--- config.mk ---
export PLATFORM = ihp-sg13g2
export DESIGN_NAME = stage_four_flat
export DESIGN_NICKNAME = d
export VERILOG_FILES = /design/src/rtl/stage_four_pkg.sv /design/src/rtl/stage_four_if.sv /design/src/rtl/stage_four_reg_file.sv /design/src/rtl/stage_four.sv /design/src/flat_wrapper.sv
export SDC_FILE = /design/constraint.sdc
export NUM_CORES = 1
export LEC_CHECK = 0
export BUFFER_PORTS_ARGS = -buffer_cell sg13g2_buf_2
export CAP_MARGIN = 30
export CORE_ASPECT_RATIO = 1.5
export CORE_UTILIZATION = 30
export CTS_BUF_LIST = sg13g2_buf_2 sg13g2_buf_4 sg13g2_buf_8
export DETAILED_ROUTE_END_ITERATION = 6
export PLACE_DENSITY_LB_ADDON = 0.25
export SYNTH_ARGS = -nofsm -noshare
export SYNTH_HDL_FRONTEND = slang
export SYNTH_SLANG_ARGS = --single-unit
export TNS_END_PERCENT = 20
--- constraint.sdc ---
create_clock -name clk -period 2.02 [get_ports clk]
set_clock_uncertainty 0.1 [all_clocks]
set_input_delay 0.303 -clock clk [delete_from_list [all_inputs] [get_ports clk]]
set_output_delay 0.303 -clock clk [all_outputs]
set_load 0.01 [all_outputs]
--- src/rtl/stage_four_pkg.sv ---
// Shared types for the write-back stage: instruction word, opcode and memory-control bundle.
package stage_four_pkg;

   localparam int REG_ADDR_W = 4;

   typedef logic [15:0] uword;

   localparam uword NOP_INSTR = 16'h0000;

   typedef enum logic [3:0] {
      OP_NOP = 4'h0,
      OP_ADD = 4'h1,
      OP_SUB = 4'h2,
      OP_MUL = 4'h3,
      OP_DIV = 4'h4,
      OP_LD  = 4'h5,
      OP_ST  = 4'h6,
      OP_BR  = 4'h7
   } opcode_t;

   typedef struct packed {
      logic regwr;
      logic mem_rd;
      logic mem_wr;
   } memc_t;

   // Destination register field of an instruction word.
   function automatic logic [REG_ADDR_W-1:0] dest_of(input uword instr);
      return instr[11:8];
   endfunction

endpackage

--- src/rtl/stage_four_if.sv ---
// Memory-stage to write-back bundle; the memory stage drives it, the write-back stage consumes it.
interface stage_four_if #(
   parameter int DATA_W = 16
);
   import stage_four_pkg::*;

   logic                  in_valid;
   logic [2*DATA_W-1:0]   data;
   memc_t                 memc;
   logic                  r0_en;
   uword                  instruction;

   modport master (output in_valid, data, memc, r0_en, instruction);
   modport slave  (input  in_valid, data, memc, r0_en, instruction);

endinterface

--- src/rtl/stage_four_reg_file.sv ---
// Architectural register file: two combinational read ports with same-cycle bypass,
// one general write port and a dedicated R0 high-half port that wins on conflict.
module reg_file
   import stage_four_pkg::*;
#(
   parameter int NUM_REGS = 16,
   parameter int DATA_W   = 16,
   localparam int AW      = $clog2(NUM_REGS)
) (
   input  logic              clk,
   input  logic              rst,
   input  logic [AW-1:0]     rd_addr_a_i,
   input  logic [AW-1:0]     rd_addr_b_i,
   output logic [DATA_W-1:0] rd_data_a_o,
   output logic [DATA_W-1:0] rd_data_b_o,
   input  logic              wr_en_i,
   input  logic [AW-1:0]     wr_addr_i,
   input  logic [DATA_W-1:0] wr_data_i,
   input  logic              hi_en_i,
   input  logic [DATA_W-1:0] hi_data_i
);

   logic [DATA_W-1:0] regs_q [NUM_REGS];

   always_ff @(posedge clk or negedge rst) begin
      if (!rst) begin
         for (int i = 0; i < NUM_REGS; i++) regs_q[i] <= '0;
      end else begin
         if (wr_en_i) regs_q[wr_addr_i] <= wr_data_i;
         // R0 high half is assigned last so it overrides a same-edge R0 destination write.
         if (hi_en_i) regs_q[0] <= hi_data_i;
      end
   end

   always_comb begin
      rd_data_a_o = regs_q[rd_addr_a_i];
      if (wr_en_i && (wr_addr_i == rd_addr_a_i)) rd_data_a_o = wr_data_i;
      if (hi_en_i && (rd_addr_a_i == '0))        rd_data_a_o = hi_data_i;

      rd_data_b_o = regs_q[rd_addr_b_i];
      if (wr_en_i && (wr_addr_i == rd_addr_b_i)) rd_data_b_o = wr_data_i;
      if (hi_en_i && (rd_addr_b_i == '0))        rd_data_b_o = hi_data_i;
   end

endmodule

--- src/rtl/stage_four.sv ---
// Write-back stage: MEM/WB pipeline register, write-back control and forwarding tap.
// Optional retired-instruction counter enabled by defining STAGE_FOUR_PERF_EN.
module stage_four
   import stage_four_pkg::*;
#(
   parameter int NUM_REGS = 16,
   parameter int DATA_W   = 16
) (
   input  logic                  clk,
   input  logic                  rst,
`ifdef STAGE_FOUR_PERF_EN
   output logic [31:0]           retired_count,
`endif
   stage_four_if.slave           mem_i,
   input  logic                  stall,
   input  logic                  flush,
   input  logic                  halt_sys,
   input  logic [REG_ADDR_W-1:0] rd_addr_a,
   input  logic [REG_ADDR_W-1:0] rd_addr_b,
   output logic [DATA_W-1:0]     rd_data_a,
   output logic [DATA_W-1:0]     rd_data_b,
   output logic                  wb_valid,
   output logic [REG_ADDR_W-1:0] wb_dest,
   output logic [DATA_W-1:0]     wb_data,
   output logic                  wb_r0_en,
   output logic [DATA_W-1:0]     wb_r0_data,
   output uword                  instruction_out
);

   logic                valid_q,   valid_d;
   logic [2*DATA_W-1:0] data_q,    data_d;
   logic                regwr_q,   regwr_d;
   logic                r0_en_q,   r0_en_d;
   uword                instr_q,   instr_d;
   logic                written_q, written_d;
   logic                commit;

   // An entry commits exactly once: on the first unhalted edge it spends in MEM/WB.
   assign commit = valid_q && !written_q && !halt_sys;

   always_comb begin
      valid_d   = valid_q;
      data_d    = data_q;
      regwr_d   = regwr_q;
      r0_en_d   = r0_en_q;
      instr_d   = instr_q;
      written_d = written_q;
      if (!halt_sys) begin
         if (commit) written_d = 1'b1;
         if (flush) begin
            valid_d = 1'b0;
            instr_d = NOP_INSTR;
         end else if (!stall) begin
            valid_d   = mem_i.in_valid;
            data_d    = mem_i.data;
            regwr_d   = mem_i.memc.regwr;
            r0_en_d   = mem_i.r0_en;
            instr_d   = mem_i.instruction;
            written_d = 1'b0;
         end
      end
   end

   always_ff @(posedge clk or negedge rst) begin
      if (!rst) begin
         valid_q   <= 1'b0;
         data_q    <= '0;
         regwr_q   <= 1'b0;
         r0_en_q   <= 1'b0;
         instr_q   <= NOP_INSTR;
         written_q <= 1'b0;
      end else begin
         valid_q   <= valid_d;
         data_q    <= data_d;
         regwr_q   <= regwr_d;
         r0_en_q   <= r0_en_d;
         instr_q   <= instr_d;
         written_q <= written_d;
      end
   end

   reg_file #(
      .NUM_REGS (NUM_REGS),
      .DATA_W   (DATA_W)
   ) u_reg_file (
      .clk         (clk),
      .rst         (rst),
      .rd_addr_a_i (rd_addr_a),
      .rd_addr_b_i (rd_addr_b),
      .rd_data_a_o (rd_data_a),
      .rd_data_b_o (rd_data_b),
      .wr_en_i     (commit && regwr_q),
      .wr_addr_i   (dest_of(instr_q)),
      .wr_data_i   (data_q[DATA_W-1:0]),
      .hi_en_i     (commit && r0_en_q),
      .hi_data_i   (data_q[2*DATA_W-1:DATA_W])
   );

   assign wb_valid        = valid_q && regwr_q && !written_q;
   assign wb_dest         = dest_of(instr_q);
   assign wb_data         = data_q[DATA_W-1:0];
   assign wb_r0_en        = valid_q && r0_en_q && !written_q;
   assign wb_r0_data      = data_q[2*DATA_W-1:DATA_W];
   assign instruction_out = instr_q;

`ifdef STAGE_FOUR_PERF_EN
   logic [31:0] retired_q;

   always_ff @(posedge clk or negedge rst) begin
      if (!rst)        retired_q <= '0;
      else if (commit) retired_q <= retired_q + 32'd1;
   end

   assign retired_count = retired_q;
`endif

endmodule

--- src/flat_wrapper.sv ---
// flat-port wrapper written by rule: the top's interface ports become plain ports
module stage_four_flat import stage_four_pkg::*;
#(
   parameter int NUM_REGS = 16,
   parameter int DATA_W   = 16
)
  (clk, rst, stall, flush, halt_sys, rd_addr_a, rd_addr_b, rd_data_a, rd_data_b, wb_valid, wb_dest, wb_data, wb_r0_en, wb_r0_data, instruction_out, mem_i_in_valid, mem_i_data, mem_i_memc, mem_i_r0_en, mem_i_instruction);
  stage_four_if #(.DATA_W(DATA_W)) mem_i_i ();
  input  logic clk;
  input  logic rst;
  input  logic stall;
  input  logic flush;
  input  logic halt_sys;
  input  logic [REG_ADDR_W-1:0] rd_addr_a;
  input  logic [REG_ADDR_W-1:0] rd_addr_b;
  output logic [DATA_W-1:0] rd_data_a;
  output logic [DATA_W-1:0] rd_data_b;
  output logic wb_valid;
  output logic [REG_ADDR_W-1:0] wb_dest;
  output logic [DATA_W-1:0] wb_data;
  output logic wb_r0_en;
  output logic [DATA_W-1:0] wb_r0_data;
  output uword instruction_out;
  input wire logic [$bits(mem_i_i.in_valid)-1:0] mem_i_in_valid;
  input wire logic [$bits(mem_i_i.data)-1:0] mem_i_data;
  input wire logic [$bits(mem_i_i.memc)-1:0] mem_i_memc;
  input wire logic [$bits(mem_i_i.r0_en)-1:0] mem_i_r0_en;
  input wire logic [$bits(mem_i_i.instruction)-1:0] mem_i_instruction;
  assign mem_i_i.in_valid = mem_i_in_valid;
  assign mem_i_i.data = mem_i_data;
  assign mem_i_i.memc = mem_i_memc;
  assign mem_i_i.r0_en = mem_i_r0_en;
  assign mem_i_i.instruction = mem_i_instruction;
  stage_four #(.NUM_REGS(NUM_REGS), .DATA_W(DATA_W)) u_core (.clk(clk), .rst(rst), .mem_i(mem_i_i), .stall(stall), .flush(flush), .halt_sys(halt_sys), .rd_addr_a(rd_addr_a), .rd_addr_b(rd_addr_b), .rd_data_a(rd_data_a), .rd_data_b(rd_data_b), .wb_valid(wb_valid), .wb_dest(wb_dest), .wb_data(wb_data), .wb_r0_en(wb_r0_en), .wb_r0_data(wb_r0_data), .instruction_out(instruction_out));
endmodule
Word-level counts from Yosys, hierarchy flattened:

Cells that the tools add are included.

* order comparisons: 4
* equality and inequality tests: 3
* muxes and demuxes: 22
* bitwise operators: 6
* reductions and logical operators: 20

Operators by type and width (count)
* $bwmux 256: 1
* $mux 256: 1
* $mux 16: 12
* $bmux 16 s4: 2
* $demux 16 s4: 1
* $ge 5x5->1 const B: 3
* $not 4->5: 3
* $logic_and 1x1->1: 13
* $eq 4x4->1: 2
* $logic_not 4->1: 2
* $lt 5x1->1 const B: 1
* $mux 1: 5
* $not 1->1: 3
* $reduce_and 3->1: 1
* $logic_not 1->1: 2
* $ne 2x1->1 const B: 1
* $reduce_and 2->1: 1
* $reduce_bool 2->1: 1

* register bits: 308
* bits of input ports: 66
* output and inout port bits: 86
* logic and storage cells: 77

Depth between registers and ports, before layout:

Gate-level depths: netlist of run 1.

* depth in word-level cells: 8
* depth in mapped cells: 10
* depth with buffers taken out: 5

By module:

From an unflattened synthesis of run 1, not the netlist that was laid out.

* cell total of the unflattened synthesis: 1251
* area, all modules: 30551.9 µm²

Modules (own cells, without submodules)
* reg_file: instances 1, cells an instance 1088, area each 26496.7 µm², sequential area each 12541.1 µm²
* stage_four: instances 1, cells an instance 163, area each 4055.2 µm², sequential area each 2547.4 µm²

Worst setup path after synthesis of run 1:

No wires, ideal clock.

* path type: input to output
* start point: input rd_addr_b[1]
* end point: output rd_data_b[10]
* arrival time: 1253 ps
* required time: 1617 ps
* slack: 364 ps
* stages on the path: 10
* path buffers: 5
* cells stage by stage: buf_16 or4_1 buf_4 or3_1 buf_4 o21ai_1 buf_8 buf_16 nor2_1 nor3_2

* cells in the longest elaborated chain, start to end: 6
* elaborated cells on any way between the ends: 10
* those cells by class: eq/ne: 1; mux: 5; bitwise: 1; reduce/logical: 3

Ends and longest elaborated chain
* start: declaration: RTL line flat_wrapper.sv:15 `input logic [REG_ADDR_W-1:0] rd_addr_b;`
* $not 4->5 (not written as such): RTL line stage_four_reg_file.sv:40 `rd_data_b_o = regs_q[rd_addr_b_i];`
* $bmux 16 s4: RTL line stage_four_reg_file.sv:40
* $mux 16 (not written as such) (2 in a row): RTL line stage_four_reg_file.sv:40
* $mux 16: RTL line stage_four_reg_file.sv:41 `if (wr_en_i && (wr_addr_i == rd_addr_b_i)) rd_data_b_o = wr_data_i;`
* $mux 16 *: RTL line stage_four_reg_file.sv:42 `if (hi_en_i && (rd_addr_b_i == '0)) rd_data_b_o = hi_data_i;`
* end: declaration: RTL line flat_wrapper.sv:17 `output logic [DATA_W-1:0] rd_data_b;`

Every way passes the cells marked *; elsewhere a longest branch is shown, timed or not. The select of a mux whose other input is x is not followed.

Final worst setup path of run 1:

* start point: input rd_addr_b[0]
* end point: output rd_data_b[9]

The elaborated chain is that of the path after synthesis.

==> results of run 1 <==
-- where the power goes --
group,total [µW],internal (µW),switching [µW]
sequential,9220,8870,356
clock,3380,1800,1580
combinational,1820,1010,807
-- sequential cells by signal, indices dropped and copies added (netlist names) --
name,cells
u_core.instruction_out,16
u_core.u_reg_file.regs_q,256
u_core.valid_q,1
u_core.r0_en_q,1
u_core.written_q,1
u_core.data_q,32
u_core.regwr_q,1
-- cells in the mapped netlist (12+ instances only) --
master / n
mux2_1: 323
dfrbpq_1: 308
mux4_1: 132
buf_1: 54
a22oi_1: 42
nor2_1: 42
buf_4: 35
buf_2: 34
inv_1: 28
o21ai_1: 27
buf_8: 25
nor2b_1: 25
a21oi_1: 21
a221oi_1: 19
nor3_1: 15
nand2b_1: 13
and2_1: 12
-- cell families (layout without fill, tap and decap cells) --
kind of cell / count (synthesis) / after routing
multiplexers: 455 / 455
flip-flops: 308 / 308
buffers and inverters: 181 / 518
AND/OR/NAND/NOR: 144 / 144
AO/OA/AOI/OAI: 109 / 109
XOR/XNOR: 8 / 8
-- metal layers --
layer | track usage (%) | wire length [µm] | part of all wire [%]
Metal5 | 0 | 0 | 0
Metal3 | 11.2 | 31000 | 42
Metal4 | 0.104 | 1300 | 1.7
Metal2 | 19.9 | 41800 | 56
-- final timing paths --
| check | endpoint | startpoint | cells past startpoint | slack, ns |
|---|---|---|---|---|
| worst min-delay path | u_core.data_q[28] | mem_i_data[28] | 3 | 0.06 |
| max in group asynchronous | u_core.data_q[21] | rst | 4 | 0.98 |
| worst max register to register | u_core.u_reg_file.regs_q[86] | u_core.written_q | 9 | 0.19 |
| worst max-delay path | rd_data_b[9] | rd_addr_b[0] | 7 | 0.03 |
| worst min register to register | u_core.instruction_out[2] | u_core.instruction_out[2] | 2 | 0.22 |
| min in group asynchronous | u_core.u_reg_file.regs_q[249] | rst | 2 | 0.32 |
-- timing repair --
| item | in CTS | in global routing |
|---|---|---|
| setup buffers | 9 | 7 |
| pin swaps | 5 | 21 |
| resized for setup | 5 | 30 |
| endpoints found under the setup margin | 32 | 87 |
-- worst max-delay path, delay by kind of cell --
kind                   cells  cell delay [ns]
buffers and inverters      4             0.53
AO/OA/AOI/OAI              2             0.46
multiplexers               1             0.28
-- final cells by class --
class / count / area (µm²) / area share, %
Timing Repair Buffer: 436 / 4540 / 13.1
Sequential cell: 308 / 15100 / 43.6
Clock buffer: 49 / 1160 / 3.34
Multi-Input combinational cell: 716 / 13600 / 39.4
Clock inverter: 3 / 18.1 / 0.0524
Inverter: 30 / 171 / 0.493
-- per-stage QoR --
step | total power, µW | util [%] | setup slack [ns] | area [µm²] | cells
6_report | 14400 | 34.1 | 0.0348 | 34600 | 1542
5_1_grt | 14900 | 34.1 | -0.0519 | 34600 | 1542
4_1_cts | 14500 | 33.9 | 0.00324 | 34400 | 1535
3_5_place_dp | 11100 | 32.6 | -0.00527 | 33100 | 1474
3_3_place_gp | 11100 | 32.6 | -0.00404 | 33100 | 1474
2_1_floorplan | 10300 | - | 0.364 | 30700 | 1205
-- layout by cell type (no fill, tap or decap), drive strengths merged, types with 3 or more instances in the layout --
| cell type | n |
|---|---|
| nand2 | 11 |
| or3 | 4 |
| dfrbpq | 308 |
| a221oi | 19 |
| and2 | 12 |
| nor4 | 3 |
| nor3 | 21 |
| a22oi | 42 |
| buf | 485 |
| xnor2 | 6 |
| nor2 | 43 |
| o21ai | 27 |
| a21oi | 21 |
| or4 | 4 |
| mux4 | 132 |
| inv | 33 |
| nor2b | 25 |
| mux2 | 323 |
| nand2b | 13 |
==> summary.md, run 1 <==
| Metric | Value |
|---|---|
| Status | complete, no violations |
| Largest net degree at the start of global routing | 9 |
| Pins over their fanout limit | 0 |
| DR pass1 iterations | 4 |
| Synthesized cell area | 30700 µm² |
| Area grow syn2layout | 12.7% |
| Final Hold Fails | 0 |
| Yosys cell types | 33 |
| Fin Hold WS | 0.0571 ns |
| Worst-Margin Slew | 0.341 ns |
| Root Driver | buf_8 |
| Final Cycle Share | 98.3% |
| Seq/Total Area, Yosys | 49.1% |
| Top cell type's share of synthesized area | 49.1% |
| Later-pin clock latency in the skew report | 0.31 ns |
| Tmin final | 1.99 ns |
| HP Class | in2reg |
| CP required | 1.62 ns |
| Mux share of post-synthesis cell area | 35.5% |
| First-pass GRT wire length | 106000 µm |
| Arr. time, crit path | 1.58 ns |
| Total CTS buffers | 48 |
| DRC Markers | 0 |
| CP Cell Sequence | buf_2 > buf_8 > buf_4 > mux4_1 > a221oi_1 > o21ai_1 > buf_2 |
| IO Port Bufs | 149 |
| Sink Count | 308 |
| Initial antenna violation count | 0 |
| XOR/XNOR Fraction of Synth Area | 0.378% |
| Filler Cells Inserted | 6269 |
| Die ar. | 126000 µm² |
| Final TNS setup | 0 ns |
| Syn_nets | 1271 |
| Final HPWL DP | 57800 µm |
| Unrepaired setup endpoints after global routing | true |
| Cell mode on critical path | buf_2 |
| Clock transition at path regs | 0.03 ns |
| Worst path slowest cell | mux4_1 |
| Maxcap violations | 0 |
| Via density | 7.17 |
| Row cnt | 103 |
| Pleak | 4.41 µW |
| Hold-fix buffers, CTS | 0 |
| Startpoint Class | input pin |
| Antenna diodes | 0 |
| Largest cells by area after synthesis | dfrbpq_1, mux2_1, mux4_1 |
| I/O pins | 152 |
| Die width | 296 µm |
| Syn Area/Cell | 25.5 µm² |
| FF+latch count, synth | 308 |
| Vias in the first global route | 12100 |
| Synth area leader | dfrbpq_1 |
| Syn Inst Count | 1205 |
| Final setup fails | 0 |
| Cell Pwr Density | 417 nW/µm² |
| Worst setup EP type | output port |
| Tap cells | 0 |
| Max-slew violation total from the final report | 0 |
| Compound-Gate Fraction of Synth Area | 3.80% |
| Share of cells above drive strength 1 | 23.1% |
| GRT Residual Overflow | 0 |
| CP Max Fanout | 8 |
| GRT Overall Usage | 7.57% |
| Worst-case clock buffer depth | 3 |
| ANT nets after route | 0 |
| Nets | 1606 |
| RD Place Congestion | 0.536 |
| Fmax | 0.504 GHz |
| Maximum vdd drop | 0.00506 V |
| Core area | 101000 µm² |
| Largest family of logic cells by synthesized area | multiplexers |
| Ys Warns | 1 |
| Post-synth top flop | dfrbpq_1 |
| DR vias | 11100 |
| Routed len/inst | 48.1 µm |
| DRC violation total after the first TritonRoute iteration | 523 |
| Slew HR | 86.4% |
| CTS tree | built |
| Die Span Y | 427 µm |
| H-tree levels | 3 |
| Largest stage delay, worst path | 0.28 ns |
| Starting Density | 30.3% |
| Post-synthesis simple-gate area fraction | 4.40% |
| Kind of critical path | in2out |
| WL final | 74100 µm |
Power figures use the tool's default switching activity.
==> run 2, diff against run 1 <==
Settings changed: CELL_PAD_IN_SITES_DETAIL_PLACEMENT set to 0, CELL_PAD_IN_SITES_GLOBAL_PLACEMENT set to 1, CORE_UTILIZATION 30 to 53.
==> run 2 against run 1 <==
Against the previous run:
- core utilization rose by 26 points
- highest routed layer unchanged
- setup slack improved by 0.021 ns
- sequential share of layout area increased by 0.27 points
==> summary.md, run 2 (synthesis results as in run 1) <==
| Metric | Value |
|---|---|
| Cell mode on critical path | buf_1 |
| Critical path startpoint | u_core.instruction_out[9] |
| Pleak | 1.65 µW (-62%) |
| Critical Path Stages | 9 (+2) |
| Worst setup EP type | output port |
| CP Max Fanout | 5 (-3) |
| Vias in the first global route | 12000 (-1.2%) |
| CP required | 1.62 ns (about the same) |
| Commonest non-fill, non-tap cell in the layout | mux2_1 |
| Final Power | 14300 µW (-0.55%) |
| Clock transition at path regs | 0.03 ns (about the same) |
| CP Cell Sequence | buf_1 > xnor2_1 > nand3_1 > nor4_2 > buf_4 > buf_1 > a22oi_1 > o21ai_1 > buf_2 |
| Fmax | 0.509 GHz (+1.1%) |
| Slew HR | 81.9% (-4.5 points) |
| GRT Overall Usage | 11.4% (+3.8 points) |
| Hold-fix buffers, CTS | 0 (unchanged) |
| ANT nets after route | 0 (unchanged) |
| Kind of critical path | reg2out |
| Nets | 1612 (+0.37%) |
| Maximum vdd drop | 0.00821 V (+62%) |
| Area grow syn2layout | 12.0% |
| Initial antenna violation count | 0 (unchanged) |
| DR pass1 iterations | 4 (unchanged) |
| RD Place Congestion | 0.562 (+5.0%) |
| Largest register FFs | 256 (unchanged) |
| Antenna diodes | 0 (unchanged) |
| IO Port Bufs | 149 (unchanged) |
| DRC violation total after the first TritonRoute iteration | 695 (+33%) |
| Root Driver | buf_8 |
| Startpoint Class | flip-flop |
| HP Class | in2reg |
| Final Cycle Share | 97.2% (-1.0 points) |
| Core area | 57000 µm² (-44%) |
| H-tree levels | 3 (unchanged) |
| Crit path to | rd_data_a[9] |
| I/O pins | 152 (unchanged) |
| Die ar. | 76400 µm² (-40%) |
| First-pass GRT wire length | 98000 µm (-7.6%) |
| Arr. time, crit path | 1.56 ns (-0.02 ns) |
| Worst R2R Path Depth | 7 (-2) |
| Non-Filler Instances | 1546 (+0.26%) |
| Unrepaired setup endpoints after global routing | true |
| Worst-Margin Slew | 0.455 ns (+0.113 ns) |
| Worst path slowest cell | dfrbpq_2 |
| Final TNS setup | 0 ns (unchanged) |
| R2r endpoint | u_core.u_reg_file.regs_q[162] |
| Commonest non-fill, non-tap cells in the layout | mux2_1, dfrbpq_1, buf_2 |
| Most flops, register | u_core.u_reg_file.regs_q |
| Die width | 232 µm (-22%) |
| Placed Cells | 1470 (-0.27%) |
| Largest net degree at the start of global routing | 9 (unchanged) |
| Die Span Y | 330 µm (-23%) |
| Tap cells | 0 (unchanged) |
| Final setup fails | 0 (unchanged) |
| Sink Count | 308 (unchanged) |
| Tmin final | 1.96 ns (-0.0211 ns) |
| Later-pin clock latency in the skew report | 0.30 ns (about the same) |
| Fin Hold WS | 0.0654 ns (+0.00823 ns) |
| CTS tree | built |
| Worst-case clock buffer depth | 3 (unchanged) |
| Reg2reg start | u_core.written_q |
| Cell Pwr Density | 417 nW/µm² (about the same) |
| Worst path top cell family by delay | buffers and inverters |
| Max-slew violation total from the final report | 0 (unchanged) |
| Starting Density | 53.9% (+24 points) |
| Maxcap violations | 0 (unchanged) |
| Final HPWL DP | 51500 µm (-11%) |
| DRC Markers | 0 (unchanged) |
| Status | complete, no violations |
| Routed len/inst | 43.1 µm (-10%) |
| Share of cells above drive strength 1 | 22.8% (-0.32 points) |
| Pins over their fanout limit | 0 (unchanged) |
| GRT Residual Overflow | 0 (unchanged) |
| Register-to-register path setup slack | 0.09 ns (-0.10 ns) |
| Largest stage delay, worst path | 0.21 ns (-0.07 ns) |
| Row cnt | 77 (-25%) |
| Total CTS buffers | 48 (unchanged) |
| Via density | 7.35 (+2.5%) |
| Final Hold Fails | 0 (unchanged) |
| Worst path bufs/invs | 4 (unchanged) |
| DR vias | 11400 (+2.8%) |
| WL final | 66600 µm (-10%) |
-- run 2: cell type report --
type / instances / area [µm²]
clock buffer: 49 / 1160
inverter: 30 / 171
timing repair buffer: 442 / 4370
multi-input combinational: 716 / 13600
clock inverter: 1 / 10.9
sequential: 308 / 15100
fill: 2718 / 22600
-- run 2: what timing repair did --
item / in CTS / in global routing
setup endpoints to repair: 30 / 41
resized for setup: 8 / 41
setup buffers: 15 / 13
pin swaps: 6 / 15
-- run 2: metrics by stage --
stage / setup slack [ns] / utilization [%] / area, µm²
6_report: 0.0558 / 60.4 / 34400
5_1_grt: -0.0211 / 60.4 / 34400
4_1_cts: -0.00228 / 59.9 / 34200
3_5_place_dp: -0.0462 / 57.6 / 32800
3_3_place_gp: -0.0701 / 57.6 / 32800
2_1_floorplan: 0.364 / - / 30700
-- run 2: routing by layer --
| layer | share of wire [%] | up-vias | wire length [µm] | GRT usage [%] |
|---|---|---|---|---|
| Metal1 | - | 5590 | - | - |
| Metal5 | 0 | - | 0 | 0 |
| Metal3 | 40 | 255 | 26900 | 16.1 |
| Metal4 | 2.8 | 0 | 1850 | 0.195 |
| Metal2 | 57 | 5516 | 37800 | 31.0 |
-- run 2: tightest hold or removal path: cells and delay by family --
kind | cells | cell delay [ns]
buf+inv | 1 | 0.06
compound gates | 1 | 0.04
simple gates | 1 | 0.03
-- run 2: worst min-delay path by stage --
stage                     startpoint                to  cells past startpoint  slack [ns]
finish                 mem_i_data[4]  u_core.data_q[4]                      3        0.07
global route           mem_i_data[4]  u_core.data_q[4]                      3        0.02
CTS                    mem_i_data[1]  u_core.data_q[1]                      3        0.03
detailed placement  u_core.written_q  u_core.written_q                      2        0.20
global placement    u_core.written_q  u_core.written_q                      2        0.18
floorplan           u_core.written_q  u_core.written_q                      2        0.17
-- run 2: power breakdown --
| part | internal (µW) | switching (µW) |
|---|---|---|
| registers | 8870 | 359 |
| clock network | 1790 | 1530 |
| logic | 1010 | 783 |
==> run 3, diff against run 2 <==
Settings changed: PLACE_DENSITY_LB_ADDON 0.25 to 0.1.
==> run 3 against run 2 <==
Against the previous run:
- die area stayed put
- cell count is 0.13% higher
- sequential share of layout area fell by 0.060 points
- fmax fell by 2.0%
- via count decreased by 0.98%
- routed wire length is 1.7% higher
- sequential cell count is the same
- global-route usage rose by 0.19 points
- combinational power hardly changed
- largest cell class unchanged
==> summary.md, run 3 (synthesis results as in run 1) <==
| Metric | Value |
|---|---|
| Worst-Margin Slew | 0.363 ns (-0.0915 ns) |
| CP Cell Sequence | buf_4 > buf_8 > buf_8 > mux4_1 > mux2_1 > a221oi_1 > buf_1 > o21ai_1 > buf_2 |
| R2r endpoint | u_core.u_reg_file.regs_q[180] |
| Worst hold start | mem_i_data[2] |
| Final HPWL DP | 52600 µm (+2.1%) |
| Metal4 usage | 0.362% (+0.17 points) |
| GRT Residual Overflow | 0 (unchanged) |
| Unrepaired setup endpoints after global routing | true |
| Register-to-register path setup slack | 0.12 ns (+0.03 ns) |
| Tap cells | 0 (unchanged) |
| Worst R2R Path Depth | 11 (+4) |
| Slew HR | 85.5% (+3.7 points) |
| Row cnt | 77 (unchanged) |
| Largest register FFs | 256 (unchanged) |
| Largest net degree at the start of global routing | 9 (unchanged) |
| ANT nets after route | 0 (unchanged) |
| Clock transition at path regs | 0.03 ns (about the same) |
| Cell Pwr Density | 416 nW/µm² (-0.14%) |
| Worst path slowest cell | a221oi_1 |
| Largest stage delay, worst path | 0.32 ns (+0.11 ns) |
| Worst path bufs/invs | 5 (+1) |
| Worst path top cell family by delay | buffers and inverters |
| Maximum vdd drop | 0.00513 V (-37%) |
| Cell mode on critical path | buf_8 |
| Commonest non-fill, non-tap cell in the layout | mux2_1 |
| CTS tree | built |
| Routed len/inst | 43.8 µm (+1.5%) |
| Global route hottest layer | Metal2 |
| Hold depth | 3 (unchanged) |
| WL final | 67700 µm (+1.7%) |
| Hold-fix buffers, CTS | 0 (unchanged) |
| Commonest non-fill, non-tap cells in the layout | mux2_1, dfrbpq_1, buf_2 |
| Nets | 1614 (+0.12%) |
| Worst setup EP type | output port |
| DR vias | 11300 (-0.98%) |
| Area grow syn2layout | 12.1% (about the same) |
| Worst-case clock buffer depth | 3 (unchanged) |
| Most flops, register | u_core.u_reg_file.regs_q |
| RD Place Congestion | 0.556 (-1.0%) |
| Final TNS setup | 0 ns (unchanged) |
| DRC violation total after the first TritonRoute iteration | 732 (+5.3%) |
| Final core utilization | 60.4% (about the same) |
| Later-pin clock latency in the skew report | 0.30 ns (about the same) |
| Kind of critical path | in2out |
| Status | complete, no violations |
| Maxcap violations | 0 (unchanged) |
| Pleak | 1.65 µW (-0.15%) |
| Antenna diodes | 0 (unchanged) |
| Metal3 usage | 16.1% (-0.089 points) |
| Tmin final | 2.00 ns (+0.0400 ns) |
| I/O pins | 152 (unchanged) |
| Placed Area | 33000 µm² (+0.43%) |
| Sink Count | 308 (unchanged) |
| Root Driver | buf_8 |
| Die width | 232 µm (unchanged) |
| Pins over their fanout limit | 0 (unchanged) |
| Hold EP | u_core.data_q[2] |
| Design area | 34400 µm² (about the same) |
| GRT Overall Usage | 11.6% (+0.19 points) |
| Die Span Y | 330 µm (unchanged) |
| First-pass GRT wire length | 99000 µm (+1.1%) |
| IO Port Bufs | 149 (unchanged) |
| H-tree levels | 3 (unchanged) |
| DRC Markers | 0 (unchanged) |
| CP required | 1.62 ns (about the same) |
| Die ar. | 76400 µm² (unchanged) |
| Final Cycle Share | 99.2% (+2.0 points) |
| Filler Cells Inserted | 2721 (+0.11%) |
| CP Max Fanout | 8 (+3) |
| Total CTS buffers | 48 (unchanged) |
| DR pass1 iterations | 4 (unchanged) |
| Share of cells above drive strength 1 | 21.4% (-1.3 points) |
| HP Class | in2reg |
| Fmax | 0.499 GHz (-2.0%) |
| Reg2reg start | u_core.instruction_out[10] |
| Initial antenna violation count | 0 (unchanged) |
| Via density | 7.27 (-1.1%) |
| Starting Density | 53.9% (unchanged) |
| Vias in the first global route | 11900 (-0.12%) |
| GR Util Metal2 | 31.8% (+0.80 points) |
| Core area | 57000 µm² (unchanged) |
| Final Hold Fails | 0 (unchanged) |
| Max-slew violation total from the final report | 0 (unchanged) |
| Final setup fails | 0 (unchanged) |
| Startpoint Class | input pin |
| Arr. time, crit path | 1.60 ns (+0.04 ns) |
## run 3: cell count changes in the layout (fill, tap and decap cells not counted), moves of 4 or more
cell	previous run	this run
buf_2	211	191
buf_1	177	189
buf_8	85	91
buf_4	16	21
dfrbpq_1	298	302
dfrbpq_2	10	6
## run 3: repair_timing
item	CTS	global route
cloned	0	0
setup endpoints to repair	19	37
setup buffers	4	19
gates resized for setup	4	24
pin swaps	5	10
endpoints found under the hold margin	0	0
## run 3: tightest hold or removal path, delay by kind of cell
family	cells	cell delay [ns]
buffers and inverters	1	0.06
AOI/OAI and AO/OA	1	0.04
and+or+nand+nor	1	0.03
## run 3: how the worst max path moves through the flow
stage,start,end,slack [ns],cells after the start
final,rd_addr_b[0],rd_data_b[2],0.02,9
after global routing,u_core.written_q,rd_data_b[11],-0.05,7
after global placement,rd_addr_b[0],rd_data_b[2],-0.04,8
after detailed placement,rd_addr_b[0],rd_data_b[2],-0.04,8
after CTS,u_core.instruction_out[10],rd_data_b[12],-0.006,8
after floorplan,rd_addr_b[1],rd_data_b[10],0.36,10
## run 3: area by class of cell
type | count | area [µm²] | share of cell area, %
sequential | 308 | 15100 | 43.8
clock buffer | 49 | 1160 | 3.36
inverter | 30 | 171 | 0.495
clock inverter | 1 | 10.9 | 0.0316
timing repair buffer | 444 | 4450 | 12.9
multi-input combinational | 716 | 13600 | 39.4
## run 3: per-layer routing
layer / vias up / wire length, µm / share of wire (%)
Metal1: 5581 / - / -
Metal2: 5450 / 39400 / 58
Metal3: 219 / 26400 / 39
Metal4: 0 / 1930 / 2.8
Metal5: - / 0 / 0
## run 3: where the power goes
part           switching (µW)  total (µW)  internal, µW
logic                     789        1790          1000
registers                 347        9220          8870
clock network            1530        3320          1790
## run 3: per-stage QoR
stage               hold slack, ns  setup slack (ns)  instances  power (µW)
CTS                         0.0360          -0.00556       1530       14300
finish                      0.0638            0.0158       1548       14300
detailed placement           0.186           -0.0375       1476       11100
global route                0.0396           -0.0454       1548       14700
floorplan                    0.167             0.364       1205       10300
global placement             0.178           -0.0372       1476       11000
